`src/rtl/anim_pkg.sv`:
```
// Shared types and default reload constants for the sprite animation sequencer.
package anim_pkg;

    typedef enum logic [2:0] {
        StIdle,
        StDraw,
        StWaitStep,
        StErase,
        StMove
    } anim_state_e;

    localparam logic [19:0] TickReloadDefault    = 20'd128;
    localparam logic [3:0]  FramesPerStepDefault = 4'd15;

endpackage

```
`src/rtl/step_timer.sv`:
```
// Tick divider plus frame counter producing a one-cycle step strobe.
module step_timer
    import anim_pkg::*;
#(
    parameter logic [19:0] TICK_RELOAD     = TickReloadDefault,
    parameter logic [3:0]  FRAMES_PER_STEP = FramesPerStepDefault
) (
    input  logic clk,
    input  logic resetn,
    input  logic run,
    output logic step_pulse
);

    logic [19:0] tick_q, tick_d;
    logic [3:0]  frame_q, frame_d;
    logic        tick;

    always_comb begin
        tick       = (tick_q == 20'd0);
        tick_d     = tick_q;
        frame_d    = frame_q;
        step_pulse = 1'b0;
        if (run) begin
            tick_d = tick ? TICK_RELOAD : tick_q - 20'd1;
            if (tick) begin
                if (frame_q == 4'd0) begin
                    frame_d    = FRAMES_PER_STEP;
                    step_pulse = 1'b1;
                end else begin
                    frame_d = frame_q - 4'd1;
                end
            end
        end
    end

    always_ff @(posedge clk) begin
        if (!resetn) begin
            tick_q  <= TICK_RELOAD;
            frame_q <= FRAMES_PER_STEP;
        end else begin
            tick_q  <= tick_d;
            frame_q <= frame_d;
        end
    end

endmodule

```
`src/rtl/anim_sequencer.sv`:
```
// Erase-move-draw sequencer for one bouncing sprite; ANIM_PAUSE_EN adds a pause input.
module anim_sequencer
    import anim_pkg::*;
#(
    parameter logic [19:0] TICK_RELOAD     = TickReloadDefault,
    parameter logic [3:0]  FRAMES_PER_STEP = FramesPerStepDefault,
    parameter int unsigned X_W             = 8,
    parameter int unsigned Y_W             = 7,
    parameter int unsigned X_MAX           = 159,
    parameter int unsigned Y_MAX           = 119
) (
    input  logic           clk,
    input  logic           resetn,
`ifdef ANIM_PAUSE_EN
    input  logic           pause,
`endif
    input  logic           go,
    input  logic           stop,
    input  logic           draw_done,
    output logic           draw_req,
    output logic           erase,
    output logic [X_W-1:0] obj_x,
    output logic [Y_W-1:0] obj_y,
    output logic           busy,
    output logic           step_pulse
);

    localparam logic [X_W-1:0] XMax = X_W'(X_MAX);
    localparam logic [Y_W-1:0] YMax = Y_W'(Y_MAX);

    anim_state_e    state_q, state_d;
    logic [X_W-1:0] x_q, x_d;
    logic [Y_W-1:0] y_q, y_d;
    logic           dx_q, dx_d;  // 1 = moving +
    logic           dy_q, dy_d;
    logic           timer_resetn;
    logic           timer_run;

    // Holding the timer in reset while idle keeps both counters at their reload values.
    assign timer_resetn = resetn && (state_q != StIdle);
`ifdef ANIM_PAUSE_EN
    assign timer_run = (state_q != StIdle) && !pause;
`else
    assign timer_run = (state_q != StIdle);
`endif

    step_timer #(
        .TICK_RELOAD    (TICK_RELOAD),
        .FRAMES_PER_STEP(FRAMES_PER_STEP)
    ) u_step_timer (
        .clk       (clk),
        .resetn    (timer_resetn),
        .run       (timer_run),
        .step_pulse(step_pulse)
    );

    always_comb begin
        state_d = state_q;
        x_d     = x_q;
        y_d     = y_q;
        dx_d    = dx_q;
        dy_d    = dy_q;
        unique case (state_q)
            StIdle: begin
                if (go) begin
                    state_d = StDraw;
                    x_d     = '0;
                    y_d     = '0;
                    dx_d    = 1'b1;
                    dy_d    = 1'b1;
                end
            end
            StDraw: begin
                if (draw_done) state_d = StWaitStep;
            end
            StWaitStep: begin
                if (stop) begin
                    state_d = StIdle;
                end else if (step_pulse) begin
                    state_d = StErase;
                end
            end
            StErase: begin
                if (draw_done) state_d = StMove;
            end
            StMove: begin
                state_d = StDraw;
                if (dx_q) begin
                    if (x_q == XMax) begin
                        dx_d = 1'b0;
                        x_d  = x_q - 1'b1;
                    end else begin
                        x_d = x_q + 1'b1;
                    end
                end else begin
                    if (x_q == '0) begin
                        dx_d = 1'b1;
                        x_d  = x_q + 1'b1;
                    end else begin
                        x_d = x_q - 1'b1;
                    end
                end
                if (dy_q) begin
                    if (y_q == YMax) begin
                        dy_d = 1'b0;
                        y_d  = y_q - 1'b1;
                    end else begin
                        y_d = y_q + 1'b1;
                    end
                end else begin
                    if (y_q == '0) begin
                        dy_d = 1'b1;
                        y_d  = y_q + 1'b1;
                    end else begin
                        y_d = y_q - 1'b1;
                    end
                end
            end
            default: state_d = StIdle;
        endcase
    end

    always_ff @(posedge clk) begin
        if (!resetn) begin
            state_q <= StIdle;
            x_q     <= '0;
            y_q     <= '0;
            dx_q    <= 1'b1;
            dy_q    <= 1'b1;
        end else begin
            state_q <= state_d;
            x_q     <= x_d;
            y_q     <= y_d;
            dx_q    <= dx_d;
            dy_q    <= dy_d;
        end
    end

    assign draw_req = (state_q == StDraw) || (state_q == StErase);
    assign erase    = (state_q == StErase);
    assign busy     = (state_q != StIdle);
    assign obj_x    = x_q;
    assign obj_y    = y_q;

endmodule

```
`config.mk`:
```
export PLATFORM = ihp-sg13g2
export DESIGN_NAME = anim_sequencer
export DESIGN_NICKNAME = d
export VERILOG_FILES = /design/src/rtl/anim_pkg.sv /design/src/rtl/step_timer.sv /design/src/rtl/anim_sequencer.sv
export SDC_FILE = /design/constraint.sdc
export NUM_CORES = 1
export LEC_CHECK = 0
export BUFFER_PORTS_ARGS = -buffer_cell sg13g2_buf_2
export CAP_MARGIN = 20
export CORE_MARGIN = 20
export CORE_UTILIZATION = 50
export DETAILED_ROUTE_END_ITERATION = 8
export PLACE_DENSITY = 0.81
export SLEW_MARGIN = 15
export SYNTH_ARGS = -nofsm -noshare
export SYNTH_HDL_FRONTEND = slang
export SYNTH_SLANG_ARGS = --single-unit
```
`constraint.sdc`:
```
create_clock -name clk -period 1.8 [get_ports clk]
set_clock_uncertainty 0.15 [all_clocks]
set_input_delay 0.27 -clock clk [delete_from_list [all_inputs] [get_ports clk]]
set_output_delay 0.27 -clock clk [all_outputs]
set_load 0.02 [all_outputs]
```
# Yosys cells after proc, flatten, opt, wreduce, memory -nomap -nowiden
# Index checks and enable logic that the tools add are counted.
[totals]
out_inout_bits = 19
ff_bits = 44
input_bits = 5
[op_classes]
n_addsub = 6
n_eq_ne = 10
n_mux = 30
reduce_logical = 12
[ops]
columns = ["cell", "count"]
rows = [
  ["8-bit 2-to-1 mux", 4],
  ["7-bit 2-to-1 mux", 4],
  ["20-bit logical NOT", 1],
  ["20-bit 2-to-1 mux", 1],
  ["20-bit by 1-bit subtractor with 20-bit output (second input constant)", 1],
  ["8-bit one-hot mux with 2 select lines", 1],
  ["3-bit 2-to-1 mux", 5],
  ["3-bit one-hot mux with 5 select lines", 1],
  ["7-bit one-hot mux with 2 select lines", 1],
  ["1-bit 2-to-1 mux", 10],
  ["8-bit by 1-bit adder with 8-bit output (second input constant)", 1],
  ["8-bit == test (second input constant)", 1],
  ["8-bit logical NOT", 1],
  ["8-bit by 1-bit subtractor with 8-bit output (second input constant)", 1],
  ["7-bit by 1-bit adder with 7-bit output (second input constant)", 1],
  ["7-bit == test (second input constant)", 1],
  ["7-bit logical NOT", 1],
  ["7-bit by 1-bit subtractor with 7-bit output (second input constant)", 1],
  ["3-bit by 2-bit == test with 1-bit output (second input constant)", 2],
  ["2-bit != test (second input constant)", 3],
  ["4-bit logical NOT", 1],
  ["4-bit 2-to-1 mux", 1],
  ["1-bit one-hot mux with 2 select lines", 2],
  ["2-bit AND reduction", 2],
  ["other kinds (10)", 10],
]

# Depth between registers and ports, before layout
[logic_depth]
word_depth = 7
depth_mapped = 7
depth_no_buf = 7

# By module
# A second synthesis with hierarchy kept.
[hier_totals]
hier_cells = 319
area_unflattened_um2 = 4897.0
[by_module_without_submodules]
columns = ["mod", "area_each_um2", "cells_per_inst", "seq_area_each_um2", "instances"]
rows = [
  ["anim_sequencer", 2705.2, 193, 979.8, 1],
  ["step_timer", 2191.8, 126, 1175.7, 1],
]

# Worst setup path after synthesis
# No wires, ideal clock.
[synth_timing]
path_type = "register -> output"
startpoint = "reg u_step_timer.tick_q[10]"
endpoint = "out step_pulse"
required_ns = 1.380
arrival_ns = 1.034
n_path_buf = 1
setup_slack_ns = 0.346
stages_incl_launch_ff = 6
path_cell_list = "dfrbpq_1 or3_2 or4_1 buf_4 or4_1 nor2_1"
[synth_between]
elab_chain_len = 3
[synth_rtl]
columns = ["element", "line_no", "rtl"]
rows = [
  ["start: declaration", "step_timer.sv:14", "logic [19:0] tick_q, tick_d;"],
  ["start signal: assignment", "step_timer.sv:41", "tick_q <= tick_d;"],
  ["20-bit logical NOT", "step_timer.sv:19", "tick = (tick_q == 20'd0);"],
  ["1-bit 2-to-1 mux", "step_timer.sv:25", "if (tick) begin"],
  ["1-bit 2-to-1 mux", "step_timer.sv:23", "if (run) begin"],
  ["end: declaration", "anim_sequencer.sv:25", "output logic step_pulse"],
]
# Every way passes these cells.

# Final worst setup path
# Ends and elaborated chain as after synthesis.

==> results by group <==
Min path
  • HP Class: primary input to flop

Floorplan
  • Die area: 19000 um^2
  • # IOs: 24
  • Rows: 25
  • Die Height: 138 um
  • Core Region: 9210 um^2
  • DIE WIDTH: 138 um
  • Initial core utilization: 52.0%
  • # Taps: 0

Job
  • MaxCap Viol Count: 0

Power
  • Worst vdd ir: 5.13 mV
  • Power per Cell Area: 344 nW/um^2
  • Pleak: 250 nW

GRT
  • Pin count of the biggest net entering global routing: 9
  • GRT Util Overall: 6.01%
  • First-pass GRT wire length: 13300 um
  • Initial antenna violation count: 0
  • Total gr overflow: 0
  • Vias in the first global route: 2312

Critical path
  • Critical Path Max Stage Delay: 0.23 ns
  • Critical path, cell by cell: or3_2 > or4_1 > or4_1 > nor2_1 > buf_2
  • Most frequent cell on the critical path: or4_1
  • Worst Path Required: 1.38 ns
  • CP Data Arrival Time: 1.29 ns
  • Buf/Inv on CP: 1
  • CP max FO: 4
  • Crit Path Category: flop to output port
  • Worst setup EP type: output port
  • CP top delay family: simple AND/OR/NAND/NOR gates
  • CP Launch Type: flop
  • CP max stage cell: or4_1

Timing
  • Slew Viols, Final: 0
  • Final period utilization: 94.9%
  • Min Tclk post-route: 1.71 ns
  • Final worst slack: 0.0919 ns
  • # setup viols final: 0
  • Worst hold slack: 0.0694 ns
  • Relative slew slack: 88.1%
  • Max-fanout violation count: 0
  • Fmax: 585 MHz
  • Hold Fails Final Rpt: 0
  • Slew at the pin closest to its max-slew limit: 0.298 ns

Clock tree
  • Cts hold-fix bufs: 0
  • CTS sink cnt: 44
  • Root Buffer: buf_4
  • Worst-Skew Late Latency: 0.23 ns
  • CTS max path bufs: 2
  • Worst-path clk slew: 0.05 ns
  • H-tree depth: 3
  • CTS tree: built
  • CTS buffer count: 9
  • Cts repair resizes: 0

Placement
  • Placed cell count: 383
  • Dpl hpwl: 6140 um
  • GP Congestion: 0.505
  • Place WS: 0.265 ns
  • IO buf count: 23

Route
  • Vias: 2329
  • DRC violations left: 0
  • DRT Pass-1 Iters: 4
  • Drt wl/cell: 20.3 um
  • ANT nets after route: 0
  • Post-Route WL: 8050 um
  • Iter 0 DRT Violations: 112
  • Vias per cell: 5.87

Final layout
  • Post-Route Utilization: 59.4%
  • Ratio of cells with drive above 1 in the final layout: 10.1%
  • ANT cells: 0
  • Layout Nets: 400
  • Non-filler cells, final: 397
  • Area delta synth->final: 14.2%

Synth
  • Post-Syn Instances: 313
  • Post-synth cell types: 35
  • Post-synthesis sequential area ratio: 45.0%
  • Syn. warnings: 1
  • Synth Flop Type: dfrbpq_1
  • Syn_area_per_cell: 15.3 um^2
  • Post-Syn Area: 4790 um^2
  • Register bit total from synthesis: 44

Status
  • Status: complete, no violations
[power breakdown]
| group | internal, mW | total (mW) | switching [mW] |
|---|---|---|---|
| combinational | 0.0482 | 0.134 | 0.0857 |
| sequential | 1.32 | 1.33 | 0.0111 |
| clock | 0.191 | 0.415 | 0.224 |
[registers in the layout (all words and copies together), names as in the netlist]
name,flops
u_step_timer.tick_q,20
obj_x,8
dy_q,1
dx_q,1
u_step_timer.frame_q,4
obj_y,7
state_q,3
[cell type report]
| type | count | area (um^2) |
|---|---|---|
| Fill cell | 524 | 3740 |
| Inverter | 7 | 38.1 |
| Timing Repair Buffer | 46 | 377 |
| Clock inverter | 4 | 21.8 |
| Sequential cell | 44 | 2160 |
| Tie cell | 44 | 319 |
| Clock buffer | 9 | 131 |
| Multi-Input combinational cell | 243 | 2420 |
[worst paths after layout]
| check | cells past startpoint | start | slack (ns) | to |
|---|---|---|---|---|
| max | 5 | u_step_timer.tick_q[10] | 0.09 | step_pulse |
| min | 2 | draw_done | 0.07 | state_q[2] |
| min reg2reg | 2 | u_step_timer.tick_q[9] | 0.16 | u_step_timer.tick_q[9] |
| max reg2reg | 6 | u_step_timer.tick_q[10] | 0.31 | u_step_timer.frame_q[2] |
[layout by cell type (no fill, tap or decap), types with 9 or more instances in the layout]
master	n
nand3_1	15
buf_1	22
dfrbpq_1	44
a21oi_1	21
buf_4	9
inv_1	11
buf_2	24
o21ai_1	40
and3_1	9
nand2b_1	13
nand2_1	23
tiehi	44
nor3_1	18
nor2_1	28
[cell usage after synthesis, drive strengths merged (4+ instances only)]
library cell	number	share of area, %
a22oi	4	0.91
nor2	29	4.5
and2	5	0.95
o21ai	40	7.6
a21oi	21	4.0
nand3b	5	1.3
or4	6	1.8
and3	9	2.4
xor2	7	2.1
nand2b	13	2.5
nor3	19	3.8
nand3	15	2.8
nor4	6	1.8
nand2	24	3.7
buf	18	3.4
nand4	4	0.91
dfrbpq	44	45
nor2b	5	0.95
inv	7	0.80
xnor2	6	1.8
or2	6	1.1
or3	7	1.9
a221oi	4	1.2
[timing repair]
item	4_1_cts	5_1_grt
hold endpoints to repair	0	0
setup buffers	0	1
endpoints found under the setup margin	1	1
gates cloned	0	0
pin swaps	1	3
[per-stage QoR]
stage / power, mW / TNS [ns] / area, um^2
finish: 1.88 / 0 / 5470
global route: 1.95 / -0.00896 / 5470
CTS: 1.89 / 0 / 5460
detailed placement: 1.48 / 0 / 5310
global placement: 1.48 / 0 / 5310
floorplan: 1.45 / 0 / 5100
[layer usage]
layer	global-route usage [%]	vias up	wire, um
Metal2	16.5	1016	4560
Metal1	-	1268	-
Metal5	0	-	0
Metal4	0	0	209
Metal3	8.59	45	3290
[logic make-up (layout without fill, tap and decap cells)]
family | count (synthesis) | count (layout) | share of synthesized area (%)
xor+xnor | 13 | 13 | 3.94
compound gates | 72 | 72 | 14.5
mux | 3 | 3 | 1.14
buf+inv | 25 | 66 | 4.21
other cells | 1 | 44 | 0.152
flops | 44 | 44 | 45.0
simple gates | 155 | 155 | 31.1
(Power assumes the default switching activity.)
